$ cat src/rtl/muln_vec_pkg.sv
// Shared types and helpers for the sequential bit-sliced N x N multiplier.
// Provides the FSM state encoding and the counter width calculation.
package muln_vec_pkg;

  typedef enum logic [1:0] {
    IDLE = 2'd0,
    RUN  = 2'd1,
    DONE = 2'd2
  } state_t;

  // Width of the partial-product counter; at least one bit even for N=1.
  function automatic int unsigned cnt_width(input int unsigned n);
    return (n < 2) ? 1 : $clog2(n);
  endfunction

endpackage

$ cat src/rtl/muln_vector_seq_bitslice_adder.sv
// W-plane ripple adder built from lane-wise full adders; plane k of each
// operand is x[k*LANES +: LANES], and carries never cross lanes.
module bitslice_adder #(
  parameter int unsigned W     = 3,
  parameter int unsigned LANES = 16
) (
  input  logic [W*LANES-1:0] x,
  input  logic [W*LANES-1:0] y,
  output logic [W*LANES-1:0] s
);

  logic [LANES-1:0] c;
  logic [LANES-1:0] xp;
  logic [LANES-1:0] yp;

  always_comb begin
    c  = '0;
    s  = '0;
    xp = '0;
    yp = '0;
    for (int unsigned k = 0; k < W; k++) begin
      xp                = x[k*LANES +: LANES];
      yp                = y[k*LANES +: LANES];
      s[k*LANES +: LANES] = xp ^ yp ^ c;
      c                 = (xp & yp) | (xp & c) | (yp & c);
    end
  end

endmodule

$ cat src/rtl/muln_vector_seq.sv
// Sequential shift-and-add multiplier over LANES bit-sliced lanes: one
// B plane per RUN cycle is ANDed with all A planes and added into acc.
module muln_vector_seq
  import muln_vec_pkg::*;
#(
  parameter int unsigned N     = 2,
  parameter int unsigned LANES = 16
) (
  input  logic                   clk,
  input  logic                   rst_n,
  input  logic                   clr,
  input  logic                   in_valid,
  output logic                   in_ready,
  input  logic [N*LANES-1:0]     a,
  input  logic [N*LANES-1:0]     b,
  output logic                   out_valid,
  input  logic                   out_ready,
  output logic [2*N*LANES-1:0]   y
);

  localparam int unsigned CW = cnt_width(N);
  localparam int unsigned W  = N + 1;

  state_t                 state;
  logic [N*LANES-1:0]     a_r;
  logic [N*LANES-1:0]     b_r;
  logic [2*N*LANES-1:0]   acc;
  logic [2*N*LANES-1:0]   acc_next;
  logic [CW-1:0]          cnt;
  logic                   last;

  logic [LANES-1:0]       bplane;
  logic [W*LANES-1:0]     add_x;
  logic [W*LANES-1:0]     add_y;
  logic [W*LANES-1:0]     add_s;
  int unsigned            base;

  // The adder window acc[cnt .. cnt+N] slides up one plane per cycle; its top
  // plane absorbs the carry, which cannot overflow because the product is exact.
  always_comb begin
    base     = 32'(cnt) * LANES;
    bplane   = b_r[base +: LANES];
    add_x    = acc[base +: W*LANES];
    add_y    = '0;
    for (int unsigned k = 0; k < N; k++) begin
      add_y[k*LANES +: LANES] = a_r[k*LANES +: LANES] & bplane;
    end
    acc_next = acc;
    acc_next[base +: W*LANES] = add_s;
  end

  assign last = (cnt == CW'(N - 1));

  bitslice_adder #(
    .W     (W),
    .LANES (LANES)
  ) u_add (
    .x (add_x),
    .y (add_y),
    .s (add_s)
  );

  always_ff @(posedge clk or negedge rst_n) begin
    if (!rst_n) begin
      state     <= IDLE;
      in_ready  <= 1'b1;
      out_valid <= 1'b0;
      y         <= '0;
      acc       <= '0;
      cnt       <= '0;
      a_r       <= '0;
      b_r       <= '0;
    end else if (clr) begin
      state     <= IDLE;
      in_ready  <= 1'b1;
      out_valid <= 1'b0;
      cnt       <= '0;
    end else begin
      case (state)
        IDLE: begin
          if (in_valid) begin
            a_r      <= a;
            b_r      <= b;
            acc      <= '0;
            cnt      <= '0;
            in_ready <= 1'b0;
            state    <= RUN;
          end
        end
        RUN: begin
          acc <= acc_next;
          if (last) begin
            y         <= acc_next;
            out_valid <= 1'b1;
            state     <= DONE;
          end else begin
            cnt <= cnt + 1'b1;
          end
        end
        DONE: begin
          if (out_ready) begin
            out_valid <= 1'b0;
            in_ready  <= 1'b1;
            state     <= IDLE;
          end
        end
        default: begin
          out_valid <= 1'b0;
          in_ready  <= 1'b1;
          state     <= IDLE;
        end
      endcase
    end
  end

endmodule

$ cat config.mk
export PLATFORM = asap7
export DESIGN_NAME = muln_vector_seq
export DESIGN_NICKNAME = d
export VERILOG_FILES = /design/src/rtl/muln_vec_pkg.sv /design/src/rtl/muln_vector_seq_bitslice_adder.sv /design/src/rtl/muln_vector_seq.sv
export SDC_FILE = /design/constraint.sdc
export NUM_CORES = 1
export LEC_CHECK = 0
export ABC_AREA = 1
export BUFFER_PORTS_ARGS = -buffer_cell BUFx2_ASAP7_75t_R
export CAP_MARGIN = 40
export CELL_PAD_IN_SITES_DETAIL_PLACEMENT = 1
export CELL_PAD_IN_SITES_GLOBAL_PLACEMENT = 1
export CORE_MARGIN = 3
export CORE_UTILIZATION = 53
export CORNER = TC
export CTS_BUF_LIST = BUFx8_ASAP7_75t_R
export CTS_CLUSTER_SIZE = 40
export DETAILED_ROUTE_END_ITERATION = 8
export PLACE_DENSITY = 0.9
export SLEW_MARGIN = 5
export SYNTH_ARGS = -nofsm -noshare
export SYNTH_HDL_FRONTEND = slang
export SYNTH_HIERARCHICAL = 1
export SYNTH_MINIMUM_KEEP_SIZE = 0
export SYNTH_SLANG_ARGS = --single-unit
export TNS_END_PERCENT = 1
$ cat constraint.sdc
# times in ps, capacitances in fF
create_clock -name clk -period 750 [get_ports clk]
set_input_delay 37.5 -clock clk [delete_from_list [all_inputs] [get_ports clk]]
set_output_delay 37.5 -clock clk [all_outputs]
set_load 10 [all_outputs]
==> results of run 1 <==
critical path, stage by stage, from the launching register on:
cell	delay, ps
DFFASRHQNx1	73
BUFx6f	52
BUFx6f	81
AND2x2	51
AOI21x1	18
NAND2x1	15
FAx1	31
XOR2x1	31
XOR2x1	27
INVx1	13
NAND2x1	14
OAI21x1	24
NOR2x1	16
AO21x1	21
power by group:
part           internal [mW]  switching (mW)  total (mW)
sequential             0.385          0.0585       0.443
clock                 0.0929           0.114       0.207
combinational          0.235           0.465       0.700
flip-flops by register name, indices dropped and copies added (netlist names):
name and cells:
a_r 32, y 64, b_r 32, in_ready 1, acc 64, state 2, out_valid 1, cnt 1
cells in the mapped netlist, types with 17 or more instances:
cell type,count,area [um^2]
NAND2x1,53,4.636
AOI21x1,60,6.998
NOR2x1,141,12.33
AO21x2,17,1.735
INVx1,198,8.661
AO21x1,151,13.21
XOR2x1,32,5.599
BUFx2,23,1.677
DFFASRHQNx1,197,74.68
BUFx3,29,2.537
AND2x2,59,5.161
OAI22x1,63,9.185
OAI21x1,97,11.31
worst min path at each step:
stage	from	end	slack, ps
floorplan	rst_n	in_ready$_DFFE_PN1P_	11
global placement	out_valid$_DFFE_PN0P_	out_valid$_DFFE_PN0P_	57
detailed placement	acc[47]$_DFFE_PN0P_	acc[47]$_DFFE_PN0P_	57
CTS	a[24]	a_r[24]$_DFFE_PN0P_	0.4
global route	b[7]	b_r[7]$_DFFE_PN0P_	0.2
finish	a[5]	a_r[5]$_DFFE_PN0P_	4
metal layers:
metal / GRT usage [%] / vias to the layer above
M1: - / 4204
M2: 18.15 / 6559
M6: 0 / 0
M5: 2.225 / 0
M4: 3.662 / 84
M7: 0 / -
M3: 18.93 / 693
kinds of logic (layout without fill, tap and decap cells):
| logic type | after synthesis | in the layout | synth area share, % |
|---|---|---|---|
| other | 2 | 213 | 0.05168 |
| adder cells (fa/ha/maj) | 16 | 16 | 1.930 |
| AND/OR/NAND/NOR | 261 | 261 | 13.75 |
| buffers and inverters | 278 | 452 | 10.25 |
| AO/OA/AOI/OAI | 388 | 388 | 25.08 |
| XOR/XNOR | 48 | 48 | 4.824 |
| flip-flops | 197 | 197 | 44.12 |
per-stage QoR:
stage / worst slack (ps) / utilization (%)
2_1_floorplan: 361.8 / -
5_1_grt: 200.3 / 62.79
3_5_place_dp: 229.3 / 59.74
4_1_cts: 227.1 / 62.74
6_report: 199.1 / 62.79
3_3_place_gp: 239.6 / 59.15
what timing repair did:
action | 4_1_cts | 5_1_grt
hold buffers | 67 | 2
endpoints found under the hold margin | 123 | 2
gates resized for setup | 0 | 0
area by class of cell:
class | instances | area [um^2]
Fill cell | 2374 | 116.4
Clock buffer | 19 | 3.324
Timing Repair Buffer | 219 | 17.99
Multi-Input combinational cell | 713 | 77.14
Inverter | 202 | 8.938
Sequential cell | 197 | 74.68
Tap cell | 130 | 3.791
Clock inverter | 12 | 1.181
Tie cell | 213 | 9.317
==> metrics.md, run 1 <==
| Metric | Value |
|---|---|
| Worst slew margin | `a little over an eighth` |
| Vias in the first global route | `~11000` |
| Routed wire length | `4148 um` |
| MaxCap Viol Count | `0` |
| Fin. Hold Viols | `0` |
| Overflow after GRT | `0` |
| RSZ-0062 raised after global routing | `no` |
| Seq/Total Area, Yosys | `between 40% and 50%` |
| Final setup viols | `0` |
| Tmin final | `approximately 550 ps` |
| Result of the run | `complete, no violations` |
| M3 Wirelength | `~2100 um` |
| Starting DRT DRC Count | `~250` |
| Worst Path Max Fanout | `96` |
| Share of cells above drive strength 1 | `22.29%` |
| Hold slack | `a little under 4 ps` |
| CTS tree | `done` |
| Num rows | `65` |
| Leak | `~120 nW` |
| Mapped Avg Cell Area | `~0.14 um^2` |
| Fin Setup TNS | `0 ps` |
| Mean routed wirelength per cell | `between 2 and 2.5 um` |
| TritonRoute pass-1 iters | `4` |
| Worst EP required | `around 800 ps` |
| Die ar. | `roughly 570 um^2` |
| CP endpoint kind | `flip-flop` |
| Num ports | `135` |
| Worst R2R Start | `cnt$_DFFE_PN0P_` |
| Yosys Warn Count | `33` |
| Routed Antenna Nets | `0` |
| First-pass GRT wire length | `roughly 6400 um` |
| Routed wl M4 | `between 500 and 600 um` |
| Top sig layer | `M5` |
| Setup repair bufs after CTS | `0` |
| Worst skew pair latency | `roughly 69 ps` |
| Hold path depth | `4` |
| Total GRT Usage | `8.865%` |
| Die Span Y | `23.87 um` |
| Worst r2r dst | `y[40]$_DFFE_PN0P_` |
| Core area | `312.7 um^2` |
| Max Clk Rate | `1815 MHz` |
| Synthesis-stage register bit count | `~200` |
| Startpoint Class | `flip-flop` |
| Vias/cell | `roughly 6.8` |
| Final setup skew | `6.906 ps` |
| Max clock buf depth | `2` |
| Clock sinks | `slightly below 200` |
| Post-DP Area | `186.8 um^2` |
| Clock transition at path regs | `approximately 22 ps` |
| R2r setup slk | `199 ps` |
| Hold Crit Class | `input port to flip-flop` |
| TritonCTS buffer count | `17` |
| H-Tree Depth | `4` |
| Placer congestion estimate | `between 0.5 and 0.6` |
| Worst R2R Path Depth | `13` |
| WL M2 | `~1300 um` |
| WP data arrival | `around 600 ps` |
| IO buf count | `about 130` |
| Final Power | `1.351 mW` |
| Remaining DRCs | `0` |
| Async SR Flop Fraction | `between 90% and 100%` |
| Diode count | `0` |
| Die width | `between 20 and 25 um` |
| Post-Syn Area | `about 170 um^2` |
| Final worst-path cycle share | `around three quarters` |
| Inst Count DP | `about 1600` |
| Count of pins over their slew limit | `0` |
| Final #Nets | `approximately 1600` |
| Critical path type | `flip-flop to flip-flop` |
| CP endpoint | `y[40]$_DFFE_PN0P_` |
| Root Buffer | `BUFx8` |
| DP Wirelength | `2960 um` |
| Top_reg_cell synth | `DFFASRHQNx1` |
| Critical Path Start | `cnt$_DFFE_PN0P_` |
| Largest net degree at the start of global routing | `97` |
| Finished Layout Cells | `between 1500 and 2000` |
| Power per cell area | `6878 nW/um^2` |
| Initial Util | `roughly 54%` |
| Synth cell types | `26` |
| Via count | `~12000` |
| VDD IR-drop max | `about 1.9 mV` |
| Area Growth Syn to Fin | `16.01%` |
| Mapped Cells | `1190` |
| Fin area | `just under 200 um^2` |
| Commonest non-fill, non-tap cells in the layout | `BUFx2 (202), INVx1 (198), DFFASRHQNx1 (197), TIEHIx1 (197), AO21x1 (151)` |
| Worst Max-Slew Pin Slew | `between 200 and 300 ps` |
| Commonest non-fill, non-tap cell in the layout | `BUFx2` |
No activity file was read; power rests on OpenSTA's default activity.
==> run 2: changes to the inputs <==
--- a/config.mk
+++ b/config.mk
@@ -5,18 +5,18 @@
 export SDC_FILE = /design/constraint.sdc
 export NUM_CORES = 1
 export LEC_CHECK = 0
-export ABC_AREA = 1
+export ABC_AREA = 0
 export BUFFER_PORTS_ARGS = -buffer_cell BUFx2_ASAP7_75t_R
 export CAP_MARGIN = 40
 export CELL_PAD_IN_SITES_DETAIL_PLACEMENT = 1
 export CELL_PAD_IN_SITES_GLOBAL_PLACEMENT = 1
 export CORE_MARGIN = 3
-export CORE_UTILIZATION = 53
+export CORE_UTILIZATION = 49
 export CORNER = TC
 export CTS_BUF_LIST = BUFx8_ASAP7_75t_R
 export CTS_CLUSTER_SIZE = 40
 export DETAILED_ROUTE_END_ITERATION = 8
-export PLACE_DENSITY = 0.9
+export PLACE_DENSITY = 0.84
 export SLEW_MARGIN = 5
 export SYNTH_ARGS = -nofsm -noshare
 export SYNTH_HDL_FRONTEND = slang
==> constraint.sdc (replaced) <==
# times in ps, capacitances in fF
create_clock -name clk -period 545 [get_ports clk]
set_input_delay 27.25 -clock clk [delete_from_list [all_inputs] [get_ports clk]]
set_output_delay 27.25 -clock clk [all_outputs]
set_load 10 [all_outputs]
==> metrics.md, run 2 <==
| Metric | Value |
|---|---|
| Result of the run | `complete, no violations (unchanged)` |
| R2r setup slk | `103 ps (was 199 ps)` |
| TritonRoute pass-1 iters | `4 (unchanged)` |
| Post-synth top cells | `DFFASRHQNx1 (197), INVx1 (149), AO21x1 (131) (was INVx1 (198), DFFASRHQNx1 (197), AO21x1 (151))` |
| Max clock buf depth | `2 (unchanged)` |
| MaxCap Viol Count | `0 (unchanged)` |
| Num ports | `135 (unchanged)` |
| Area Growth Syn to Fin | `21.88% (was 16.01%)` |
| Mapped Cells | `1068 (was 1190)` |
| M3 Wirelength | `1989 um (was 2149 um)` |
| Startpoint Class | `flip-flop (unchanged)` |
| Routed wire length | `3943 um (was 4148 um)` |
| Vias/cell | `6.593 (was 6.768)` |
| Count of pins over their slew limit | `0 (unchanged)` |
| Worst Max-Slew Pin Slew | `208.6 ps (was 278.1 ps)` |
| DP Wirelength | `2657 um (was 2960 um)` |
| Final Power | `1.766 mW (was 1.351 mW)` |
| Initial Util | `50.60% (was 54.12%)` |
| Yosys Warn Count | `33 (unchanged)` |
| Top_reg_cell synth | `DFFASRHQNx1 (unchanged)` |
| Leak | `125.6 nW (was 123.4 nW)` |
| Synth top area cells | `DFFASRHQNx1 (48%), AO21x1 (7.4%), NAND2x1 (5.7%) (was DFFASRHQNx1 (44%), AO21x1 (7.8%), NOR2x1 (7.3%))` |
| Hold_buf cts | `134 (was 67)` |
| Power per cell area | `9358 nW/um^2 (was 6878 nW/um^2)` |
| Clock sinks | `197 (unchanged)` |
| Worst skew pair latency | `67 ps (was 69 ps)` |
| Worst slew margin | `34.80% (was 13.09%)` |
| Fin. Hold Viols | `0 (unchanged)` |
| Synthesis-stage register bit count | `197 (unchanged)` |
| Final setup skew | `6.059 ps (was 6.906 ps)` |
| Overflow after GRT | `0 (unchanged)` |
| Largest registers | `acc: 64 flops, y: 64 flops (unchanged)` |
| TritonCTS buffer count | `17 (unchanged)` |
| Cells along the critical path | `BUFx6f > AND2x2 > AO21x1 > NOR2x1 > NAND2x1 > FAx1 > XNOR2x1 > XNOR2x1 > NAND2x1 > OA21x2 > OAI22x1 (was BUFx6f > BUFx6f > AND2x2 > AOI21x1 > NAND2x1 > FAx1 > XOR2x1 > XOR2x1 > INVx1 > NAND2x1 > OAI21x1 > NOR2x1 > AO21x1)` |
| Final worst-path cycle share | `81.11% (was 73.45%)` |
| Routed Antenna Nets | `0 (unchanged)` |
| Commonest non-fill, non-tap cells in the layout | `BUFx2 (269), DFFASRHQNx1 (197), TIEHIx1 (197), INVx1 (149), AO21x1 (131) (was BUFx2 (202), INVx1 (198), DFFASRHQNx1 (197), TIEHIx1 (197), AO21x1 (151))` |
| First-pass GRT wire length | `6023 um (was 6353 um)` |
| Clock transition at path regs | `21 ps (was 22 ps)` |
| Final #Nets | `1604 (was 1648)` |
| Worst Path Max Fanout | `119 (was 96)` |
| CP top delay family | `simple AND/OR/NAND/NOR gates (was buffers and inverters)` |
| Setup repair bufs after CTS | `0 (unchanged)` |
| Die Span Y | `23.78 um (was 23.87 um)` |
| RSZ-0062 raised after global routing | `no (unchanged)` |
| Max Clk Rate | `2262 MHz (was 1815 MHz)` |
| Total GRT Usage | `8.461% (was 8.865%)` |
| CTS tree | `done (unchanged)` |
| Tmin final | `442.0 ps (was 550.9 ps)` |
| Max stage delay cell, worst path | `DFFASRHQNx1 (was BUFx6f)` |
| Synth cell types | `29 (was 26)` |
| Commonest non-fill, non-tap cell in the layout | `BUFx2 (unchanged)` |
| Root Buffer | `BUFx8 (unchanged)` |
| Die width | `23.78 um (was 23.87 um)` |
| Mean routed wirelength per cell | `2.375 um (was 2.433 um)` |
| Via count | `10944 (was 11540)` |
| Num rows | `64 (was 65)` |
| Hold Crit Class | `input port to flip-flop (unchanged)` |
| Largest net degree at the start of global routing | `120 (was 97)` |
| Post-CTS sizing | `0 (unchanged)` |
| Slowest stage delay, CP | `74 ps (was 81 ps)` |
| Fin Setup TNS | `0 ps (unchanged)` |
| Buf/Inv on CP | `1 (was 3)` |
| Remaining DRCs | `0 (unchanged)` |
| Async SR Flop Fraction | `100.0% (unchanged)` |
| Most common cell in the netlist | `DFFASRHQNx1 (was INVx1)` |
| WL M2 | `1353 um (was 1324 um)` |
| Share of cells above drive strength 1 | `33.62% (was 22.29%)` |
| Vias in the first global route | `10454 (was 11150)` |
| Critical path type | `flip-flop to flip-flop (unchanged)` |
| Starting DRT DRC Count | `271 (was 248)` |
| Core area | `306.1 um^2 (was 312.7 um^2)` |
| H-Tree Depth | `4 (unchanged)` |
| Mapped Avg Cell Area | `0.1450 um^2 (was 0.1422 um^2)` |
| Largest area contributor in the netlist | `DFFASRHQNx1 (unchanged)` |
| IO buf count | `134 (unchanged)` |
| Diode count | `0 (unchanged)` |
| Post-Syn Area | `154.9 um^2 (was 169.3 um^2)` |
| CP endpoint kind | `flip-flop (unchanged)` |
| Seq/Total Area, Yosys | `48.23% (was 44.12%)` |
| VDD IR-drop max | `2.533 mV (was 1.861 mV)` |
| Die ar. | `565.3 um^2 (was 569.8 um^2)` |
| WP data arrival | `484 ps (was 599 ps)` |
| Final setup viols | `0 (unchanged)` |
| Worst EP required | `587 ps (was 798 ps)` |
| Routed wl M4 | `489 um (was 540 um)` |
| Placer congestion estimate | `0.5387 (was 0.5587)` |
| Yosys top cell area share | `48.23% (was 44.12%)` |
## run 2: changes by cell type after synthesis, sizes merged, moves of 25 or more
cell / change
AO21: -25
AOI21: -43
INV: -49
NAND2: +44
NOR2: -43
OA21: +84
OAI21: -95
OAI22: -31
XNOR2: +32
XOR2: -32
## run 2: per-stage QoR
step	utilization [%]	instance area (um^2)	setup slack [ps]	hold slack [ps]	instances
finish	61.67	188.7	103.0	6.714	1660
CTS	61.33	187.7	122.6	3.811	1656
floorplan	-	164.1	175.8	0.5824	1279
global placement	56.57	173.2	132.0	50.77	1490
global route	61.67	188.7	95.30	3.756	1660
detailed placement	56.57	173.2	135.6	51.10	1490
## run 2: logic make-up after synthesis
| group | count (synthesis) | share of synthesized area (%) |
|---|---|---|
| AO/OA/AOI/OAI | 296 | 19.53 |
| AND/OR/NAND/NOR | 292 | 16.54 |
| buffers and inverters | 217 | 8.267 |
| flip-flops | 197 | 48.23 |
| XOR/XNOR | 48 | 5.273 |
| adder cells (fa/ha/maj) | 16 | 2.109 |
| other | 2 | 0.05649 |
## run 2: metal layers
metal  GRT usage (%)  vias to the layer above  share of wire (%)
M1                 -                     3979                  -
M2             18.15                     6200                 34
M7                 0                        -                  0
M5             1.892                        0                2.8
M4             3.377                       95                 12
M6                 0                        0                  0
M3             17.70                      670                 50
## run 2: worst paths after layout
path / startpoint / end / cells after the start
min reg2reg: acc[16]$_DFFE_PN0P_ / acc[16]$_DFFE_PN0P_ / 1
max in group asynchronous: rst_n / y[20]$_DFFE_PN0P_ / 6
max reg2reg: cnt$_DFFE_PN0P_ / acc[41]$_DFFE_PN0P_ / 11
max: cnt$_DFFE_PN0P_ / acc[41]$_DFFE_PN0P_ / 11
min in group asynchronous: rst_n / y[63]$_DFFE_PN0P_ / 4
min: out_ready / state[1]$_DFFE_PN0P_ / 4
## run 2: final cells by class
type | instances | area (um^2)
Clock inverter | 14 | 1.648
Sequential cell | 197 | 74.68
Tap cell | 128 | 3.732
Inverter | 153 | 6.780
Tie cell | 213 | 9.317
Fill cell | 2326 | 117.3
Multi-Input combinational cell | 652 | 67.29
Clock buffer | 18 | 3.149
Timing Repair Buffer | 285 | 22.15
## run 2: where the power goes
group | switching [mW] | total (mW) | leakage (nW) | internal [mW]
Clock | 0.163 | 0.288 | 5.73 | 0.125
Combinational | 0.554 | 0.879 | 88.1 | 0.325
Sequential | 0.0772 | 0.599 | 31.8 | 0.522
Total | 0.795 | 1.77 | 126 | 0.972
## run 2: tightest hold or removal path, cell delays in order
cell and delay (ps):
BUFx2 13, BUFx2 20, OR3x1 19, AOI21x1 10
==> run 3: changes to the inputs <==
--- a/config.mk
+++ b/config.mk
@@ -5,18 +5,18 @@
 export SDC_FILE = /design/constraint.sdc
 export NUM_CORES = 1
 export LEC_CHECK = 0
-export ABC_AREA = 0
+export ABC_AREA = 1
 export BUFFER_PORTS_ARGS = -buffer_cell BUFx2_ASAP7_75t_R
 export CAP_MARGIN = 40
 export CELL_PAD_IN_SITES_DETAIL_PLACEMENT = 1
 export CELL_PAD_IN_SITES_GLOBAL_PLACEMENT = 1
 export CORE_MARGIN = 3
-export CORE_UTILIZATION = 49
+export CORE_UTILIZATION = 45
 export CORNER = TC
 export CTS_BUF_LIST = BUFx8_ASAP7_75t_R
 export CTS_CLUSTER_SIZE = 40
 export DETAILED_ROUTE_END_ITERATION = 8
-export PLACE_DENSITY = 0.84
+export PLACE_DENSITY = 0.81
 export SLEW_MARGIN = 5
 export SYNTH_ARGS = -nofsm -noshare
 export SYNTH_HDL_FRONTEND = slang
==> constraint.sdc (replaced) <==
# times in ps, capacitances in fF
create_clock -name clk -period 380 [get_ports clk]
set_input_delay 19 -clock clk [delete_from_list [all_inputs] [get_ports clk]]
set_output_delay 19 -clock clk [all_outputs]
set_load 10 [all_outputs]
==> metrics.md, run 3 (synthesis results as in run 1) <==
| Metric | Value |
|---|---|
| Result of the run | `complete, but fails checks (was complete, no violations)` |
| Failing checks | `setup timing` |
| Vias/cell | `6.627 (was 6.593)` |
| Switch Pwr | `1.296 mW (was 794.6 uW)` |
| Num rows | `70 (was 64)` |
| Worst Path Max Fanout | `36 (was 119)` |
| First-pass GRT wire length | `6883 um (was 6023 um)` |
| Die width | `25.39 um (was 23.78 um)` |
| Fin area | `210.8 um^2 (was 188.7 um^2)` |
| CP top delay family | `simple AND/OR/NAND/NOR gates (unchanged)` |
| Placer congestion estimate | `0.5603 (was 0.5387)` |
| Total GRT Usage | `8.479% (was 8.461%)` |
| MaxCap Viol Count | `0 (unchanged)` |
| Worst hold endpoint | `a_r[12]$_DFFE_PN0P_ (was state[1]$_DFFE_PN0P_)` |
| Die Span Y | `25.39 um (was 23.78 um)` |
| IO buf count | `134 (unchanged)` |
| CTS tree | `done (unchanged)` |
| Buf/Inv on CP | `3 (was 1)` |
| Cells along the critical path | `BUFx6f > BUFx12f > AND2x2 > AOI21x1 > NAND2x1 > FAx1 > XOR2x1 > INVx1 > NAND2x1 > OAI21x1 > NOR2x1 > AO21x1 (was BUFx6f > AND2x2 > AO21x1 > NOR2x1 > NAND2x1 > FAx1 > XNOR2x1 > XNOR2x1 > NAND2x1 > OA21x2 > OAI22x1)` |
| Worst slew margin | `18.14% (was 34.80%)` |
| Via count | `12491 (was 10944)` |
| Post-DP Area | `190.0 um^2 (was 173.2 um^2)` |
| Root Buffer | `BUFx8 (unchanged)` |
| Diode count | `0 (unchanged)` |
| WP data arrival | `448 ps (was 484 ps)` |
| Final worst-path cycle share | `105.0% (was 81.11%)` |
| Routed wire length | `4576 um (was 3943 um)` |
| Commonest non-fill, non-tap cell in the layout | `BUFx2 (unchanged)` |
| Leak | `140.5 nW (was 125.6 nW)` |
| Worst R2R Path Depth | `12 (was 11)` |
| Worst Max-Slew Pin Slew | `261.9 ps (was 208.6 ps)` |
| Hold path depth | `5 (was 4)` |
| Core area | `365.4 um^2 (was 306.1 um^2)` |
| VDD IR-drop max | `3.827 mV (was 2.533 mV)` |
| Power per cell area | `13160 nW/um^2 (was 9358 nW/um^2)` |
| H-Tree Depth | `4 (unchanged)` |
| Max Clk Rate | `2507 MHz (was 2262 MHz)` |
| Clock sinks | `197 (unchanged)` |
| TritonRoute pass-1 iters | `3 (was 4)` |
| Largest net degree at the start of global routing | `93 (was 120)` |
| Hold Crit Class | `input port to flip-flop (unchanged)` |
| Slowest stage delay, CP | `69 ps (was 74 ps)` |
| Critical path type | `flip-flop to flip-flop (unchanged)` |
| Overflow after GRT | `0 (unchanged)` |
| Max stage delay cell, worst path | `DFFASRHQNx1 (unchanged)` |
| R2r setup slk | `-19 ps (was 103 ps)` |
| Count of pins over their slew limit | `0 (unchanged)` |
| Vias in the first global route | `11899 (was 10454)` |
| CP endpoint kind | `flip-flop (unchanged)` |
| TritonCTS buffer count | `17 (unchanged)` |
| Cell mode on critical path | `NAND2x1` |
| Largest registers | `acc: 64 flops, y: 64 flops (unchanged)` |
| Clock transition at path regs | `21 ps (about the same)` |
| Final #Nets | `1817 (was 1604)` |
| Num ports | `135 (unchanged)` |
| Final Power | `2.775 mW (was 1.766 mW)` |
| Worst EP required | `429 ps (was 587 ps)` |
| Area Growth Syn to Fin | `24.54% (was 21.88%)` |
| Share of cells above drive strength 1 | `30.66% (was 33.62%)` |
| Internal power | `1.478 mW (was 971.5 uW)` |
| Critical path depth | `12 (was 11)` |
| Max clock buf depth | `2 (unchanged)` |
| Commonest non-fill, non-tap cells in the layout | `BUFx2 (319), INVx1 (197), DFFASRHQNx1 (197), TIEHIx1 (197), AO21x1 (149) (was BUFx2 (269), DFFASRHQNx1 (197), TIEHIx1 (197), INVx1 (149), AO21x1 (131))` |
| Final worst slack | `-18.89 ps (was 103.0 ps)` |
| Startpoint Class | `flip-flop (unchanged)` |
| Starting DRT DRC Count | `246 (was 271)` |
| Logic pwr share | `53.1% (was 49.8%)` |
| Finished Layout Cells | `1885 (was 1660)` |
| Pre-CTS setup slack | `-10.32 ps (was 135.6 ps)` |
| Final setup skew | `6.148 ps (was 6.059 ps)` |
| Net Sw Frac | `46.72% (was 44.99%)` |
| Hold Startpoint | `a[12] (was out_ready)` |
| Tmin final | `398.9 ps (was 442.0 ps)` |
| RSZ-0062 raised after global routing | `yes (was no)` |
| Clock power frac | `15.1% (was 16.3%)` |
| Remaining DRCs | `0 (unchanged)` |
| Die ar. | `644.9 um^2 (was 565.3 um^2)` |
| Inst Count DP | `1657 (was 1490)` |
| Share of power burned in registers | `31.8% (was 33.9%)` |
| Worst skew pair latency | `68 ps (was 67 ps)` |
| Worst r2r dst | `y[36]$_DFFE_PN0P_ (was acc[41]$_DFFE_PN0P_)` |
| Fin. Hold Viols | `0 (unchanged)` |
| Routed Antenna Nets | `0 (unchanged)` |
| Final setup viols | `19 (was 0)` |
| Initial Util | `46.32% (was 50.60%)` |
| DP Wirelength | `3161 um (was 2657 um)` |
| Mean routed wirelength per cell | `2.428 um (was 2.375 um)` |
| Worst R2R Start | `cnt$_DFFE_PN0P_ (unchanged)` |
run 3: cell types whose count changed in the layout (fill, tap and decap cells not counted), moves of 25 or more:
cell	previous run	this run
BUFx3	7	46
NOR2x1	98	141
NAND2x1	101	53
OA21x2	84	0
XNOR2x1	32	0
OAI22x1	32	63
BUFx2	269	319
AND2x2	79	54
AOI21x1	17	60
OAI21x1	2	97
INVx1	149	197
run 3: through the flow:
step	utilization, %	hold WS, ps	setup TNS (ps)
final	57.69	5.164	-98.05
after global routing	57.69	2.933	-372.6
after CTS	57.42	0.1269	-9.295
after detailed placement	52.01	41.34	-90.09
after global placement	52.01	41.15	-4.040
after floorplan	-	-7.668	-7.811
run 3: power by group through the flow:
| stage | Sequential [mW] | Combinational, mW | Clock, mW |
|---|---|---|---|
| finish | 0.882 | 1.47 | 0.419 |
| global route | 0.891 | 1.54 | 0.437 |
| CTS | 0.881 | 1.48 | 0.419 |
| detailed placement | 0.894 | 1.43 | 0 |
| global placement | 0.891 | 1.41 | 0 |
| floorplan | 0.872 | 1.15 | 0 |
run 3: final cells by class:
| class | instances | area [um^2] |
|---|---|---|
| tie cells | 213 | 9.317 |
| inverters | 202 | 9.010 |
| multi-input cells | 713 | 77.30 |
| well taps | 140 | 4.082 |
| clock inverters | 14 | 1.691 |
| flip-flops and latches | 197 | 74.68 |
| clock buffers | 18 | 3.149 |
| repair buffers | 388 | 31.57 |
| fillers | 2709 | 154.6 |
run 3: worst max path at each step:
stage                          startpoint           endpoint  slack [ps]
final                     cnt$_DFFE_PN0P_  y[36]$_DFFE_PN0P_         -19
after detailed placement  cnt$_DFFE_PN0P_  y[45]$_DFFE_PN0P_         -10
after global routing      cnt$_DFFE_PN0P_  y[36]$_DFFE_PN0P_         -22
after CTS                 cnt$_DFFE_PN0P_  y[32]$_DFFE_PN0P_          -4
after floorplan           cnt$_DFFE_PN0P_  y[32]$_DFFE_PN0P_          -2
after global placement    cnt$_DFFE_PN0P_  y[44]$_DFFE_PN0P_          -2
run 3: tightest hold or removal path: cells and delay by family:
kind / cells / cell delay (ps)
AO/OA/AOI/OAI: 1 / 9
buffers and inverters: 4 / 59
run 3: metal layers:
metal	global-route usage [%]	vias up	part of all wire (%)	wire length [um]
M4	3.042	92	11	498
M5	2.037	0	3.1	143
M6	0	0	0	0
M1	-	4560	-	-
M3	18.58	683	53	2409
M7	0	-	0	0
M2	17.30	7156	33	1525
run 3: repair_timing:
item | CTS | global route
setup buffers | 7 | 2
cloned | 0 | 1
hold buffers | 185 | 1
endpoints found under the setup margin | 26 | 40
hold endpoints to repair | 156 | 1
gates resized for setup | 14 | 14
pin swaps | 6 | 27
